[src/rtl/alu_seq_ctrl_if.sv]
// ---------------------------------------------------------------------------
// alu_seq_ctrl_if
// Groups every bus of the ALU sequencer into one bundle:
//   request channel : InValid/InReady handshake carrying InOp, InA, InB, InShamt
//   ALU drive bus   : AluA, AluB, AluOp out to the ALU; AluOut, AluZero back
//   result channel  : OutValid/OutReady handshake carrying OutRes, OutZero
// Modports:
//   slave  - the sequencer (alu_seq_ctrl)
//   master - the environment around it (requester, ALU and result consumer)
// ---------------------------------------------------------------------------
interface alu_seq_ctrl_if #(
  parameter int DATA_W  = 32,
  parameter int SHAMT_W = 5
);
  logic               InValid;
  logic               InReady;
  logic [3:0]         InOp;
  logic [DATA_W-1:0]  InA;
  logic [DATA_W-1:0]  InB;
  logic [SHAMT_W-1:0] InShamt;
  logic [DATA_W-1:0]  AluA;
  logic [DATA_W-1:0]  AluB;
  logic [3:0]         AluOp;
  logic [DATA_W-1:0]  AluOut;
  logic               AluZero;
  logic               OutValid;
  logic               OutReady;
  logic [DATA_W-1:0]  OutRes;
  logic               OutZero;

  modport slave (
    input  InValid, InOp, InA, InB, InShamt, AluOut, AluZero, OutReady,
    output InReady, AluA, AluB, AluOp, OutValid, OutRes, OutZero
  );

  modport master (
    output InValid, InOp, InA, InB, InShamt, AluOut, AluZero, OutReady,
    input  InReady, AluA, AluB, AluOp, OutValid, OutRes, OutZero
  );
endinterface

[src/rtl/alu_seq_ctrl.sv]
// ---------------------------------------------------------------------------
// alu_seq_ctrl
// Multi-cycle sequencer in front of a single-cycle 32-bit ALU. Accepts one
// operation per request handshake, drives the ALU, and returns the result and
// its zero flag on the result handshake. Multi-bit shifts/rotates are built by
// iterating the ALU's 1-bit shift/rotate ops; rotr is issued as rotl by
// (width - amount).
// Ports:
//   Clk   - clock, rising edge
//   Reset - synchronous, active-high
//   bus   - alu_seq_ctrl_if.slave (request, ALU drive, result channels)
// All outputs are registered.
// ---------------------------------------------------------------------------
module alu_seq_ctrl #(
  parameter int DATA_W  = 32,
  parameter int SHAMT_W = 5
) (
  input  logic           Clk,
  input  logic           Reset,
  alu_seq_ctrl_if.slave  bus
);

  localparam logic [3:0] OP_SRA  = 4'b1000;
  localparam logic [3:0] OP_SLL  = 4'b1001;
  localparam logic [3:0] OP_SRL  = 4'b1010;
  localparam logic [3:0] OP_ROTL = 4'b1100;
  localparam logic [3:0] OP_ROTR = 4'b1101;

  typedef enum logic [1:0] {
    IDLE  = 2'd0,
    EXEC  = 2'd1,
    SHIFT = 2'd2,
    DONE  = 2'd3
  } state_t;

  state_t             state_q;
  logic               in_ready_q;
  logic               out_valid_q;
  logic [DATA_W-1:0]  out_res_q;
  logic               out_zero_q;
  logic [DATA_W-1:0]  alu_a_q;   // doubles as the shift accumulator
  logic [DATA_W-1:0]  alu_b_q;
  logic [3:0]         alu_op_q;
  logic [SHAMT_W-1:0] count_q;

  // Decode of the incoming request: shift class, op to issue, iteration count
  logic               is_shift_d;
  logic [3:0]         shift_op_d;
  logic [SHAMT_W-1:0] count_d;

  // Request decode; rotr becomes rotl by (2**SHAMT_W - amount) mod 2**SHAMT_W
  always_comb begin
    is_shift_d = 1'b0;
    shift_op_d = bus.InOp;
    count_d    = bus.InShamt;
    case (bus.InOp)
      OP_SRA, OP_SLL, OP_SRL, OP_ROTL: begin
        is_shift_d = 1'b1;
      end
      OP_ROTR: begin
        is_shift_d = 1'b1;
        shift_op_d = OP_ROTL;
        count_d    = {SHAMT_W{1'b0}} - bus.InShamt;
      end
      default: begin
        is_shift_d = 1'b0;
      end
    endcase
  end

  // Sequencer FSM with registered handshake, ALU drive and result outputs
  always_ff @(posedge Clk) begin
    if (Reset) begin
      state_q     <= IDLE;
      in_ready_q  <= 1'b1;
      out_valid_q <= 1'b0;
      out_res_q   <= {DATA_W{1'b0}};
      out_zero_q  <= 1'b0;
      alu_a_q     <= {DATA_W{1'b0}};
      alu_b_q     <= {DATA_W{1'b0}};
      alu_op_q    <= 4'b0000;
      count_q     <= {SHAMT_W{1'b0}};
    end else begin
      case (state_q)
        IDLE: begin
          if (bus.InValid) begin
            in_ready_q <= 1'b0;
            if (!is_shift_d) begin
              // Undefined codes go to the ALU untouched as well
              alu_a_q  <= bus.InA;
              alu_b_q  <= bus.InB;
              alu_op_q <= bus.InOp;
              state_q  <= EXEC;
            end else if (count_d == {SHAMT_W{1'b0}}) begin
              // Zero-length shift: result is A itself, no ALU pass needed
              out_res_q   <= bus.InA;
              out_zero_q  <= (bus.InA == {DATA_W{1'b0}});
              out_valid_q <= 1'b1;
              state_q     <= DONE;
            end else begin
              alu_a_q  <= bus.InA;
              alu_b_q  <= {DATA_W{1'b0}};
              alu_op_q <= shift_op_d;
              count_q  <= count_d;
              state_q  <= SHIFT;
            end
          end else begin
            state_q <= IDLE;
          end
        end
        EXEC: begin
          out_res_q   <= bus.AluOut;
          out_zero_q  <= bus.AluZero;
          out_valid_q <= 1'b1;
          alu_a_q     <= {DATA_W{1'b0}};
          alu_b_q     <= {DATA_W{1'b0}};
          alu_op_q    <= 4'b0000;
          state_q     <= DONE;
        end
        SHIFT: begin
          if (count_q == {{(SHAMT_W-1){1'b0}}, 1'b1}) begin
            // Last iteration: take the ALU output straight into the result
            out_res_q   <= bus.AluOut;
            out_zero_q  <= bus.AluZero;
            out_valid_q <= 1'b1;
            alu_a_q     <= {DATA_W{1'b0}};
            alu_op_q    <= 4'b0000;
            count_q     <= {SHAMT_W{1'b0}};
            state_q     <= DONE;
          end else begin
            alu_a_q <= bus.AluOut;
            count_q <= count_q - {{(SHAMT_W-1){1'b0}}, 1'b1};
            state_q <= SHIFT;
          end
        end
        DONE: begin
          if (bus.OutReady) begin
            out_valid_q <= 1'b0;
            in_ready_q  <= 1'b1;
            state_q     <= IDLE;
          end else begin
            state_q <= DONE;
          end
        end
        default: begin
          state_q     <= IDLE;
          in_ready_q  <= 1'b1;
          out_valid_q <= 1'b0;
        end
      endcase
    end
  end

  assign bus.InReady  = in_ready_q;
  assign bus.OutValid = out_valid_q;
  assign bus.OutRes   = out_res_q;
  assign bus.OutZero  = out_zero_q;
  assign bus.AluA     = alu_a_q;
  assign bus.AluB     = alu_b_q;
  assign bus.AluOp    = alu_op_q;

endmodule

[src/flat_wrapper.sv]
// flat-port wrapper written by rule: the top's interface ports become plain ports
module alu_seq_ctrl_flat 
#(
  parameter int DATA_W  = 32,
  parameter int SHAMT_W = 5
)
  (Clk, Reset, bus_InValid, bus_InOp, bus_InA, bus_InB, bus_InShamt, bus_AluOut, bus_AluZero, bus_OutReady, bus_InReady, bus_AluA, bus_AluB, bus_AluOp, bus_OutValid, bus_OutRes, bus_OutZero);
  alu_seq_ctrl_if #(.DATA_W(DATA_W), .SHAMT_W(SHAMT_W)) bus_i ();
  input  logic Clk;
  input  logic Reset;
  input wire logic [$bits(bus_i.InValid)-1:0] bus_InValid;
  input wire logic [$bits(bus_i.InOp)-1:0] bus_InOp;
  input wire logic [$bits(bus_i.InA)-1:0] bus_InA;
  input wire logic [$bits(bus_i.InB)-1:0] bus_InB;
  input wire logic [$bits(bus_i.InShamt)-1:0] bus_InShamt;
  input wire logic [$bits(bus_i.AluOut)-1:0] bus_AluOut;
  input wire logic [$bits(bus_i.AluZero)-1:0] bus_AluZero;
  input wire logic [$bits(bus_i.OutReady)-1:0] bus_OutReady;
  output wire logic [$bits(bus_i.InReady)-1:0] bus_InReady;
  output wire logic [$bits(bus_i.AluA)-1:0] bus_AluA;
  output wire logic [$bits(bus_i.AluB)-1:0] bus_AluB;
  output wire logic [$bits(bus_i.AluOp)-1:0] bus_AluOp;
  output wire logic [$bits(bus_i.OutValid)-1:0] bus_OutValid;
  output wire logic [$bits(bus_i.OutRes)-1:0] bus_OutRes;
  output wire logic [$bits(bus_i.OutZero)-1:0] bus_OutZero;
  assign bus_i.InValid = bus_InValid;
  assign bus_i.InOp = bus_InOp;
  assign bus_i.InA = bus_InA;
  assign bus_i.InB = bus_InB;
  assign bus_i.InShamt = bus_InShamt;
  assign bus_i.AluOut = bus_AluOut;
  assign bus_i.AluZero = bus_AluZero;
  assign bus_i.OutReady = bus_OutReady;
  assign bus_InReady = bus_i.InReady;
  assign bus_AluA = bus_i.AluA;
  assign bus_AluB = bus_i.AluB;
  assign bus_AluOp = bus_i.AluOp;
  assign bus_OutValid = bus_i.OutValid;
  assign bus_OutRes = bus_i.OutRes;
  assign bus_OutZero = bus_i.OutZero;
  alu_seq_ctrl #(.DATA_W(DATA_W), .SHAMT_W(SHAMT_W)) u_core (.Clk(Clk), .Reset(Reset), .bus(bus_i));
endmodule
[config.mk]
export PLATFORM = ihp-sg13g2
export DESIGN_NAME = alu_seq_ctrl_flat
export DESIGN_NICKNAME = d
export VERILOG_FILES = /design/src/rtl/alu_seq_ctrl_if.sv /design/src/rtl/alu_seq_ctrl.sv /design/src/flat_wrapper.sv
export SDC_FILE = /design/constraint.sdc
export NUM_CORES = 1
export LEC_CHECK = 0
export BUFFER_PORTS_ARGS = -buffer_cell sg13g2_buf_2
export CORE_AREA = 20 20 205 135
export DETAILED_ROUTE_END_ITERATION = 8
export DIE_AREA = 0 0 225 155
export GPL_TIMING_DRIVEN = 0
export PLACE_DENSITY = 0.79
export SLEW_MARGIN = 20
export SYNTH_ARGS = -nofsm -noshare
export SYNTH_HDL_FRONTEND = slang
export SYNTH_SLANG_ARGS = --single-unit
[constraint.sdc]
create_clock -name Clk -period 3 [get_ports Clk]
set_input_delay 0.45 -clock Clk [delete_from_list [all_inputs] [get_ports Clk]]
set_output_delay 0.45 -clock Clk [all_outputs]
set_load 0.005 [all_outputs]
# Yosys cells after proc, flatten, opt, wreduce, memory -nomap -nowiden
# Index checks and enable logic that the tools add are counted.
totals:
  output_inout_bits: 103
  inputBits: 110
  n_memories: 0
  ramBits: 0
  wordCells: 89
  romBits: 0
  latch_bits: 0
  reg_bits: 110
op_classes:
  n_shift: 0
  n_mux: 47
  div: 0
  n_mul: 0
  reduce_logical: 15
  magnitude_cmp: 0
  addsub: 2
  n_eq_ne: 16
  bitwise_logic: 0
ops:
  columns: ["op", "n"]
  rows:
  - ["2-to-1 mux 32 bit", 11]
  - ["one-hot mux 32 bit (3 select lines)", 2]
  - ["one-hot mux 32 bit (2 select lines)", 1]
  - ["logical NOT 32 bit", 1]
  - ["2-to-1 mux 5 bit", 5]
  - ["equality test 4 bit (second input constant)", 5]
  - ["2-to-1 mux 4 bit", 5]
  - ["2-to-1 mux 1 bit", 14]
  - ["one-hot mux 4 bit (3 select lines)", 1]
  - ["one-hot mux 5 bit (2 select lines)", 1]
  - ["AND reduction 5 bit", 2]
  - ["AND reduction 3 bit", 3]
  - ["one-hot mux 2 bit (4 select lines)", 1]
  - ["AND reduction 4 bit", 2]
  - ["2-to-1 mux 2 bit", 3]
  - ["inequality test 2 x 1 -> 1 bit (second input constant)", 3]
  - ["inequality test 2 bit (second input constant)", 3]
  - ["nonzero test 2 bit", 3]
  - ["equality test 5 x 1 -> 1 bit (second input constant)", 1]
  - ["logical NOT 5 bit", 1]
  - ["OR reduction 5 bit", 1]
  - ["subtractor 1 x 5 -> 5 bit (first input constant)", 1]
  - ["subtractor 5 x 1 -> 5 bit (second input constant)", 1]
  - ["equality test 2 bit (second input constant)", 2]
  - ["other kinds (7)", 7]

# Depth between registers and ports, before layout
# Gate-level depths: netlist (run 1).
logic_depth:
  word_depth: 7
  ltp_mapped: 8
  mapped_depth_nobuf: 5

# Least setup slack after synthesis (run 1)
# Ideal clock, no wire load.
synth_path:
  kind: "input port to flip-flop"
  start: "in bus_InShamt[0]"
  end: "reg u_core.out_valid_q, in the netlist u_core.bus.OutValid"
  setup_time_ps: 138
  path_buffers: 3
  arrival_time_ps: 1318
  path_stages: 7
  setup_slack_ps: 1544
  required_time_ps: 2862
  path_cell_list: "buf_8 nor4_2 nand4_1 and3_1 buf_4 buf_8 a221oi_1"
synth_between:
  elab_chain_cells: 5
synth_lines:
  columns: ["item", "line", "text"]
  rows:
  - ["start, declared", "flat_wrapper.sv:15", "input wire logic [$bits(bus_i.InShamt)-1:0] bus_InShamt;"]
  - ["subtractor 1 x 5 -> 5 bit", "alu_seq_ctrl.sv:63", "count_d = {SHAMT_W{1'b0}} - bus.InShamt;"]
  - ["2-to-1 mux 5 bit *", "alu_seq_ctrl.sv:56", "case (bus.InOp)"]
  - ["logical NOT 5 bit *", "alu_seq_ctrl.sv:94", "end else if (count_d == {SHAMT_W{1'b0}}) begin"]
  - ["inequality test 2 x 1 -> 1 bit (no source line) *", null, null]
  - ["AND reduction 5 bit (no source line) *", null, null]
  - ["end signal, assigned", "alu_seq_ctrl.sv:76", "out_valid_q <= 1'b0;"]
  - ["end signal, assigned", "alu_seq_ctrl.sv:98", "out_valid_q <= 1'b1;"]
  - ["end signal, assigned", "alu_seq_ctrl.sv:114", "out_valid_q <= 1'b1;"]
  - ["end, declared", "alu_seq_ctrl.sv:38", "logic out_valid_q;"]
# Mark *: on every way between the ends. The rest lies on a longest branch, timed or not.
# A chain may end at the register's enable or synchronous reset.

# Worst setup path after layout (run 1)
layout_path:
  start: "in bus_InShamt[1]"
  end: "reg u_core.alu_a_q[20], in the netlist u_core.bus.AluA[20]"
layout_between:
  elab_chain_cells: 5
layout_lines:
  columns: ["item", "line", "text"]
  rows:
  - ["subtractor 1 x 5 -> 5 bit", "alu_seq_ctrl.sv:63", null]
  - ["2-to-1 mux 5 bit *", "alu_seq_ctrl.sv:56", null]
  - ["logical NOT 5 bit *", "alu_seq_ctrl.sv:94", null]
  - ["inequality test 3 bit (no source line) *", null, null]
  - ["AND reduction 3 bit (no source line) *", null, null]
  - ["end signal, assigned", "alu_seq_ctrl.sv:90", "alu_a_q <= bus.InA;"]
  - ["end signal, assigned", "alu_seq_ctrl.sv:101", "alu_a_q <= bus.InA;"]
  - ["end signal, assigned", "alu_seq_ctrl.sv:115", "alu_a_q <= {DATA_W{1'b0}};"]
  - ["end, declared", "alu_seq_ctrl.sv:41", "logic [DATA_W-1:0] alu_a_q;"]
# Marks and branches as above.

==> results of run 1 <==
per-stage QoR:
| step | power, mW | instance area [um^2] | setup WS [ps] |
|---|---|---|---|
| CTS | 4.267 | 13850 | 1195 |
| detailed placement | 3.045 | 13090 | 878.8 |
| global placement | 2.991 | 12780 | 1277 |
| floorplan | 2.689 | 10890 | 1544 |
| global route | 4.401 | 13850 | 1039 |
| finish | 4.264 | 13850 | 1160 |
worst reg2reg max path: cells and delay by family, from the launching register on:
family / cells / stage delay (ps)
buf+inv: 6 / 910
simple gates: 3 / 290
compound gates: 2 / 230
flops: 1 / 220
final cells by class:
cell class / count / area [um^2]
fillers: 994 / 6403
clock inverters: 2 / 10.89
clock buffers: 17 / 749.3
multi-input cells: 403 / 4008
flip-flops and latches: 110 / 5389
plain buffers: 56 / 636.9
repair buffers: 252 / 2208
inverters: 10 / 54.43
tie cells: 110 / 798.3
flip-flops by register name, indices dropped and copies added (netlist names):
name / flops
u_core.bus.AluA: 32
u_core.bus.AluOp: 4
u_core.bus.OutZero: 1
u_core.bus.OutRes: 32
u_core.count_q: 5
u_core.bus.OutValid: 1
u_core.state_q: 2
u_core.bus.InReady: 1
u_core.bus.AluB: 32
worst max-delay path by stage:
stage               slack (ps)      startpoint  cells after the start                                 end
finish                    1160  bus_InShamt[1]                     10    u_core.bus.AluA[20]$_SDFFE_PP0P_
global route              1040  bus_InShamt[1]                     10    u_core.bus.AluA[20]$_SDFFE_PP0P_
CTS                       1200  bus_InShamt[1]                     10    u_core.bus.AluA[20]$_SDFFE_PP0P_
global placement          1280  bus_InShamt[1]                      8  u_core.bus.OutRes[23]$_SDFFE_PP0P_
detailed placement         880  bus_InShamt[1]                     10    u_core.bus.AluA[20]$_SDFFE_PP0P_
floorplan                 1540  bus_InShamt[0]                      7    u_core.bus.OutValid$_SDFFE_PP0P_
power by group through the flow:
stage / Combinational [mW] / Clock [mW] / Sequential (mW)
2_1_floorplan: 0.416 / 0 / 2.27
3_3_place_gp: 0.715 / 0 / 2.28
3_5_place_dp: 0.764 / 0 / 2.28
4_1_cts: 0.770 / 1.23 / 2.26
5_1_grt: 0.845 / 1.28 / 2.28
6_report: 0.779 / 1.22 / 2.27
routing by layer:
layer   part of all wire  track usage  up-vias
Metal5            0.0019            0        -
Metal4             0.033     0.001152        6
Metal3              0.47       0.1889      173
Metal2              0.49       0.2575     2563
Metal1                 -            -     2813
cell usage in the layout (no fill, tap or decap):
master and count:
and2_1 7, o21ai_1 42, buf_16 16, nor2_1 107, nor3_1 42, a21oi_1 43, buf_4 10, and3_1 2
nor2b_1 1, nor4_2 2, inv_1 12, a21o_1 5, buf_2 215, xnor2_1 1, nand2b_1 6, buf_8 10
nor4_1 10, or2_1 1, or4_1 1, xor2_1 2, a221oi_1 4, buf_1 74, a22oi_1 65, and4_1 3
or3_1 1, mux2_1 33, nand3b_1 1, nand3_1 6, tiehi 110, dfrbpq_1 110, nand2_1 11, nand4_1 7
kinds of logic after synthesis:
family | synth area share
simple gates | 0.1749
compound gates | 0.1583
mux | 0.05932
other cells | 0.0007191
buf+inv | 0.06849
flops | 0.5339
xor+xnor | 0.004314
==> summary.md, run 1 <==
| Metric | Value |
|---|---|
| Top-count cell post-synth | `dfrbpq_1` |
| Cells after DPL | `around 940` |
| Wl on Metal2 | `14520 um` |
| CTS tree | `done` |
| Sink Count | `110` |
| Crit path launch type | `primary input` |
| Die ar. | `between 0.03 and 0.04 mm^2` |
| Dominant cells by area after synthesis | `dfrbpq_1, nor2_1, a22oi_1` |
| Clock transition at path regs | `30 ps` |
| Sw power | `approximately 900 uW` |
| Slew HR | `0.8611` |
| Crit path time final | `between 1500 and 2000 ps` |
| Register area share after synthesis | `0.5339` |
| CP Cell Sequence | `buf_2 > nor4_2 > nand4_1 > and3_1 > buf_8 > buf_1 > buf_8 > buf_1 > o21ai_1 > a21oi_1` |
| Htree depth | `4` |
| CTS buffer count | `17` |
| Final Hold Vio Count | `0` |
| Die W | `225 um` |
| Achievable Freq | `approximately 540 MHz` |
| Slew @ Worst Pin | `348.3 ps` |
| Max_cap viols | `0` |
| CTS Hold Buffers Added | `0` |
| Metal4 WL post-DR | `963 um` |
| Post-detailed-route DRC marker count | `0` |
| Reg-to-reg slack, setup | `around 1200 ps` |
| Total gr overflow | `0` |
| Final #Nets | `1070` |
| Worst EP required | `between 3000 and 4000 ps` |
| Final Util | `0.6839` |
| Via count | `5555` |
| Core ar. | `around 0.020 mm^2` |
| Comb pwr share | `0.183` |
| Drt pass-1 iters | `4` |
| Die H | `about 160 um` |
| Crit Reg-Reg Startpoint | `u_core.state_q[0]$_SDFF_PP0_` |
| RSZ-0062 raised after global routing | `false` |
| Avg Inst Size Synth | `17.41 um^2` |
| Initial antenna violation count | `0` |
| Final worst path period share | `0.6133` |
| Average routed wire per standard cell | `30.72 um` |
| Crit path buf inv count | `5` |
| Switching share of power | `0.2113` |
| P per Cell Area | `~310 mW/mm^2` |
| 1st-iter DRT viols | `303` |
| Synthesis-to-finish area growth | `37.24%` |
| Post-DP HPWL | `roughly 25000 um` |
| Worst min path class | `register to register` |
| Initial Util | `0.4983` |
| Synth top cells by count | `dfrbpq_1, nor2_1, a22oi_1` |
| GRT Total Usage | `0.1099` |
| Crit Path Category | `primary input to register` |
| Worst hold stages | `2` |
| Worst skew pair latency | `about 300 ps` |
| Vias in the first global route | `5790` |
| WHS Endpoint | `u_core.bus.OutValid$_SDFFE_PP0P_` |
| Syn. warnings | `1` |
| Reg2reg path depth | `11` |
| Seq pwr share | `0.531` |
| Setup TNS | `0 ps` |
| #FFs+latches synth | `110` |
| Final ANT Viol Nets | `0` |
| CTS max path bufs | `2` |
| CP max stage delay | `around 330 ps` |
| Crit path arrival time | `about 2000 ps` |
| Antenna diodes | `0` |
| Total Wirelength | `around 29000 um` |
| Crit Path Max Fanout | `8` |
| Final Max Tran Viols | `0` |
| Max-fanout violation count | `1` |
| Status | `complete, but fails checks` |
| Postcts setup bufs | `0` |
| PostCTS Resize Cnt | `0` |
| Cell Rows | `29` |
| Post-synthesis cell area | `about 0.010 mm^2` |
| Slowest stage cell, crit path | `nor4_2` |
| Largest net degree at the start of global routing | `17` |
| Count of different cell masters after synthesis | `31` |
| Synth area leader | `dfrbpq_1` |
| Tap cells | `0` |
| Worst vdd ir | `between 9000 and 10000 uV` |
| I/O Pins | `about 210` |
| First-pass GRT wire length | `about 43000 um` |
| Largest delay share family, worst path | `simple AND/OR/NAND/NOR gates` |
| Main flop type after synthesis | `dfrbpq_1` |
| Share of layout cells above drive strength 1 | `0.2635` |
| Yosys top cell area share | `0.5339` |
| Clock Power Share | `0.286` |
| RD Place Congestion | `about 0.57` |
| WHS | `~300 ps` |
| R2r endpoint | `u_core.bus.AluA[20]$_SDFFE_PP0P_` |
| Hold wc startpoint | `u_core.bus.OutValid$_SDFFE_PP0P_` |
| Internal cell power | `3.363 mW` |
| Worst Skew | `about 13 ps` |
| Failing checks | `max-fanout violations` |
| Crit. End Element | `register` |
| Cells after Synth | `just under 600` |
| Leakage | `a little under 500 nW` |
| Final setup fails | `0` |
| Wire length on Metal3 | `~14000 um` |
| Root Buffer | `buf_8` |
| Count of input and output buffers | `209` |
| Fin cells | `between 900 and 1000` |
| Via density | `between 5 and 6` |
(Power assumes the default switching activity.)
==> inputs of run 2 (changes only) <==
==> constraint.sdc (replaced) <==
create_clock -name Clk -period 1.85 [get_ports Clk]
set_input_delay 0.2775 -clock Clk [delete_from_list [all_inputs] [get_ports Clk]]
set_output_delay 0.2775 -clock Clk [all_outputs]
set_load 0.005 [all_outputs]
==> run 2 against run 1 <==
The flow still finishes with violations (max-fanout violations). Die area is the same. Count of clock-buffer cells in the layout is the same. Total power grew 62%. Critical path type is now register to register. Critical endpoint is now u_core.bus.OutRes[23]$_SDFFE_PP0P_. Highest routed layer unchanged.
==> summary.md, run 2 (synthesized netlist as in run 1, its figures left out) <==
| Metric | Value |
|---|---|
| Fill cell count | `993` |
| Max-fanout violation count | `1` |
| Slowest stage cell, crit path | `buf_1` |
| Status | `complete, but fails checks` |
| GRT Total Usage | `0.1099` |
| 1st-iter DRT viols | `between 200 and 300` |
| Leakage | `490.6 nW` |
| Internal cell power | `5.453 mW` |
| Worst skew pair latency | `around 300 ps` |
| Most frequent cells in the layout | `buf_2, dfrbpq_1, tiehi, nor2_1, buf_1` |
| Sw power | `1.460 mW` |
| Postcts setup bufs | `0` |
| Achievable Freq | `586.5 MHz` |
| Post-DP Area | `between 0.01 and 0.015 mm^2` |
| Synthesis-to-finish area growth | `37.26%` |
| Root Buffer | `buf_8` |
| Commonest non-fill, non-tap cell in the layout | `buf_2` |
| Final ANT Viol Nets | `0` |
| Crit path launch type | `register` |
| Setup ws final | `between 100 and 150 ps` |
| Crit Path Max Fanout | `8` |
| Switching share of power | `0.2111` |
| Count of input and output buffers | `roughly 210` |
| CP Cell Sequence | `buf_2 > buf_1 > nand2b_1 > nand2_1 > buf_2 > buf_2 > buf_1 > mux2_1 > nor2_1 > nor3_1` |
| CP max stage delay | `between 200 and 250 ps` |
| Crit path buf inv count | `5` |
| Worst Skew | `between 10 and 15 ps` |
| Most used cell, CP | `buf_2` |
| RSZ-0062 raised after global routing | `false` |
| Crit. End Element | `register` |
| Initial antenna violation count | `0` |
| I/O Pins | `213` |
| Sink Count | `110` |
| WHS | `157.7 ps` |
| Worst EP required | `2030 ps` |
| Comb pwr share | `0.183` |
| Crit path arrival time | `roughly 1900 ps` |
| RD Place Congestion | `approximately 0.57` |
| Clock Power Share | `0.286` |
| Largest delay share family, worst path | `buffers and inverters` |
| Via density | `5.774` |
| Total Wirelength | `around 29000 um` |
| Via count | `about 5500` |
| Largest net degree at the start of global routing | `17` |
| Final worst path period share | `0.9216` |
| Seq pwr share | `0.531` |
| Htree depth | `4` |
| Crit path time final | `around 1700 ps` |
| Antenna diodes | `0` |
| Crit Reg-Reg Startpoint | `u_core.state_q[1]$_SDFF_PP0_` |
| Core ar. | `0.02026 mm^2` |
| Die W | `approximately 230 um` |
| Slew HR | `0.8606` |
| Average routed wire per standard cell | `roughly 31 um` |
| CTS buffer count | `17` |
| Share of layout cells above drive strength 1 | `0.2646` |
| Slew @ Worst Pin | `roughly 350 ps` |
| Final Hold Vio Count | `0` |
| Worst vdd ir | `14810 uV` |
| Final Max Tran Viols | `0` |
| P per Cell Area | `around 500 mW/mm^2` |
| Die H | `approximately 160 um` |
| Final #Nets | `between 1000 and 1500` |
| CTS Hold Buffers Added | `0` |
| Clock transition at path regs | `roughly 30 ps` |
| Worst min path class | `primary input to register` |
| Initial Util | `0.4983` |
| Hold wc startpoint | `bus_InB[11]` |
| Crit Path Category | `register to register` |
| Failing checks | `max-fanout violations` |
| Design area | `around 0.014 mm^2` |
| First-pass GRT wire length | `about 43000 um` |
| CTS tree | `done` |
| Vias in the first global route | `5790` |
| Tap cells | `0` |
| Drt pass-1 iters | `4` |
| Cell Rows | `29` |
| Die ar. | `~0.035 mm^2` |
| Crit path launch | `u_core.state_q[1]$_SDFF_PP0_` |
| Final setup fails | `0` |
| CTS max path bufs | `2` |
| Max_cap viols | `0` |
| Post-DP HPWL | `24770 um` |
| Total gr overflow | `0` |
| Post-detailed-route DRC marker count | `0` |
| Place WS | `-98.74 ps` |
[run 2: power groups by stage]
stage | combinational, mW | sequential [mW] | clock (mW)
after floorplan | 0.675 | 3.69 | 0
final | 1.26 | 3.67 | 1.98
after detailed placement | 1.24 | 3.70 | 0
after CTS | 1.25 | 3.67 | 2.00
after global routing | 1.37 | 3.69 | 2.07
after global placement | 1.16 | 3.69 | 0
[run 2: repair_timing]
| item | in CTS | in global routing |
|---|---|---|
| endpoints found under the hold margin | 0 | 0 |
| setup endpoints to repair | 0 | 7 |
| resized for setup | 0 | 1 |
[run 2: worst paths after layout]
| kind | to | slack [ps] | depth (start not counted) |
|---|---|---|---|
| worst max-delay path | u_core.bus.OutRes[23]$_SDFFE_PP0P_ | 140 | 10 |
| worst max register to register | u_core.bus.OutRes[23]$_SDFFE_PP0P_ | 140 | 10 |
| worst min register to register | u_core.bus.OutValid$_SDFFE_PP0P_ | 300 | 2 |
| worst min-delay path | u_core.bus.AluB[11]$_SDFFE_PP0P_ | 160 | 3 |
[run 2: per-layer routing]
layer   wire length (um)  up-vias  GRT usage
Metal1                 -     2814          -
Metal2             14540     2557     0.2575
Metal3             13950      164     0.1889
Metal4               882        8   0.001152
Metal5                68        -          0
[run 2: cell type report]
type / instances / area, um^2 / area share
clock inverter: 2 / 10.89 / 0.0007856
buffer: 56 / 636.9 / 0.04596
sequential: 110 / 5389 / 0.3889
clock buffer: 17 / 749.3 / 0.05408
tie: 110 / 798.3 / 0.05761
inverter: 10 / 54.43 / 0.003928
multi-input combinational: 403 / 4008 / 0.2892
timing repair buffer: 252 / 2210 / 0.1595
[run 2: stage by stage]
stage                     utilization  cells  total power, mW  TNS [ps]
after floorplan                     -    689            4.361         0
after global placement         0.6310    898            4.851         0
after detailed placement       0.6464    941            4.939    -954.0
after CTS                      0.6839    960            6.919         0
after global routing           0.6840    960            7.137         0
final                          0.6840    960            6.913         0
[run 2: worst reg2reg max path, stage by stage, from the launching register on]
cell and delay (ps):
dfrbpq_1 200, buf_2 100, buf_1 160, nand2b_1 190, nand2_1 80, buf_2 120, buf_2 120, buf_1 230
mux2_1 230, nor2_1 120, nor3_1 60
==> inputs of run 3 (changes only) <==
--- a/config.mk
+++ b/config.mk
@@ -6,9 +6,9 @@
 export NUM_CORES = 1
 export LEC_CHECK = 0
 export BUFFER_PORTS_ARGS = -buffer_cell sg13g2_buf_2
-export CORE_AREA = 20 20 205 135
+export CORE_AREA = 20 20 122 225
 export DETAILED_ROUTE_END_ITERATION = 8
-export DIE_AREA = 0 0 225 155
+export DIE_AREA = 0 0 142 245
 export GPL_TIMING_DRIVEN = 0
 export PLACE_DENSITY = 0.79
 export SLEW_MARGIN = 20
==> run 3 against run 2 <==
Critical path type unchanged. Hold slack better by 4.3 ps. Clock skew down 6.5 ps. The run still ends with max-fanout violations unresolved. Critical endpoint is now u_core.bus.OutRes[30]$_SDFFE_PP0P_. Register-to-register slack got worse by 50 ps. Largest power group unchanged. Sequential share of layout area unchanged. Largest cell class unchanged. Clock power barely moved.
==> summary.md, run 3 (synthesized netlist as in run 1, its figures left out) <==
| Metric | Value |
|---|---|
| Status | `complete, but fails checks` |
| Failing checks | `max-fanout violations` |
| Reg2reg path depth | `10` |
| I/O Pins | `around 210` |
| Worst skew pair latency | `300 ps` |
| Die W | `roughly 140 um` |
| Achievable Freq | `571.1 MHz` |
| First-pass GRT wire length | `39740 um` |
| P per Cell Area | `about 490 mW/mm^2` |
| Crit path buf inv count | `5` |
| Die ar. | `roughly 0.035 mm^2` |
| RD Place Congestion | `0.6119` |
| Worst vdd ir | `about 8500 uV` |
| Post-detailed-route DRC marker count | `0` |
| CP max stage delay | `roughly 290 ps` |
| Initial Util | `0.4952` |
| CTS Hold Buffers Added | `0` |
| Via count | `around 5500` |
| Hold wc startpoint | `bus_InB[30]` |
| Most frequent cells in the layout | `buf_2, dfrbpq_1, tiehi, nor2_1, buf_1` |
| Count of input and output buffers | `roughly 210` |
| Postcts setup bufs | `0` |
| Drt pass-1 iters | `5` |
| Root Buffer | `buf_8` |
| Largest net degree at the start of global routing | `17` |
| Commonest non-fill, non-tap cell in the layout | `buf_2` |
| Cell Rows | `53` |
| Worst hold stages | `3` |
| Crit Reg-Reg Startpoint | `u_core.state_q[1]$_SDFF_PP0_` |
| Final Hold Vio Count | `0` |
| Tap cells | `0` |
| Synthesis-to-finish area growth | `37.26%` |
| Htree depth | `4` |
| Max-fanout violation count | `1` |
| Most used cell, CP | `buf_2` |
| Worst Skew | `6.205 ps` |
| Final worst path period share | `0.9465` |
| WHS | `approximately 160 ps` |
| Crit Path Max Fanout | `8` |
| CTS tree | `done` |
| Worst min path class | `primary input to register` |
| Total Wirelength | `approximately 28000 um` |
| R2r endpoint | `u_core.bus.OutRes[30]$_SDFFE_PP0P_` |
| WHS Endpoint | `u_core.bus.AluB[30]$_SDFFE_PP0P_` |
| Max_cap viols | `0` |
| Final ANT Viol Nets | `0` |
| Final #Nets | `1070` |
| RSZ-0062 raised after global routing | `false` |
| Crit. End Element | `register` |
| Final Max Tran Viols | `0` |
| GRT Total Usage | `0.1063` |
| Initial antenna violation count | `0` |
| Reg-to-reg slack, setup | `between 90 and 100 ps` |
| Largest delay share family, worst path | `buffers and inverters` |
| Final Util | `0.6797` |
| Slew HR | `0.8753` |
| Leakage | `490.2 nW` |
| Fin cells | `960` |
| Share of layout cells above drive strength 1 | `0.2646` |
| Final setup fails | `0` |
| 1st-iter DRT viols | `363` |
| Core ar. | `around 0.020 mm^2` |
| Die H | `between 200 and 250 um` |
| CTS buffer count | `17` |
| Crit Path Category | `register to register` |
| Worst EP required | `between 2000 and 2500 ps` |
| Vias in the first global route | `about 5400` |
| Via density | `roughly 5.8` |
| Clock transition at path regs | `around 30 ps` |
| Cells after DPL | `941` |
| Crit path arrival time | `1930 ps` |
| Sink Count | `110` |
| Crit path time final | `around 1800 ps` |
| Antenna diodes | `0` |
| Post-DP HPWL | `23320 um` |
| CP Cell Sequence | `buf_2 > buf_1 > nand2b_1 > nand2_1 > buf_2 > buf_2 > buf_1 > mux2_1 > nor2_1 > nor3_1` |
| Crit path launch type | `register` |
| Slew @ Worst Pin | `312.6 ps` |
| Total gr overflow | `0` |
| Average routed wire per standard cell | `roughly 29 um` |
| CTS max path bufs | `2` |
| Slowest stage cell, crit path | `buf_1` |
[run 3: through the flow]
stage               TNS (ps)  instance area, um^2  setup slack, ps  power (mW)
detailed placement    -416.2                13090           -44.35       4.916
global route               0                13860           0.2895       7.104
finish                     0                13860            99.01       6.856
CTS                        0                13850            86.25       6.879
global placement           0                12780            388.4       4.825
floorplan                  0                10890            566.6       4.361
[run 3: area by class of cell]
cell class                      count  area (um^2)
Buffer                             56        636.9
Clock buffer                       17        749.3
Clock inverter                      2        10.89
Fill cell                        1040         6530
Inverter                           10        54.43
Multi-Input combinational cell    403         4008
Sequential cell                   110         5389
Tie cell                          110        798.3
Timing Repair Buffer              252         2210
[run 3: report_power, final]
part           switching (mW)  total [mW]  internal, mW
clock network           0.660        1.96          1.30
logic                   0.652        1.23         0.581
registers              0.0916        3.67          3.58
total                    1.40        6.86          5.45
[run 3: what timing repair did]
| item | CTS | global route |
|---|---|---|
| endpoints found under the hold margin | 0 | 0 |
| endpoints found under the setup margin | 0 | 23 |
| resized for setup | 0 | 1 |
[run 3: worst max path at each step]
stage,slack [ps],cells after the start,startpoint,to
after floorplan,570,7,bus_InShamt[0],u_core.bus.OutValid$_SDFFE_PP0P_
after global placement,390,7,bus_InShamt[1],u_core.bus.OutValid$_SDFFE_PP0P_
after global routing,0.3,10,u_core.state_q[1]$_SDFF_PP0_,u_core.bus.OutRes[2]$_SDFFE_PP0P_
after detailed placement,-40,10,bus_InShamt[1],u_core.bus.AluA[18]$_SDFFE_PP0P_
final,100,10,u_core.state_q[1]$_SDFF_PP0_,u_core.bus.OutRes[30]$_SDFFE_PP0P_
after CTS,90,11,u_core.state_q[0]$_SDFF_PP0_,u_core.bus.AluA[20]$_SDFFE_PP0P_
[run 3: layer usage]
metal	vias up	wire (um)	GRT usage
Metal2	2526	14010	0.2711
Metal5	-	33	0
Metal3	196	12090	0.1618
Metal1	2818	-	-
Metal4	4	1437	0.003507
[run 3: worst register-to-register path, stage delays in order, from the launching register on]
cell and delay [ps]:
dfrbpq_1 210, buf_2 100, buf_1 150, nand2b_1 180
nand2_1 70, buf_2 120, buf_2 140, buf_1 290
mux2_1 230, nor2_1 80, nor3_1 50
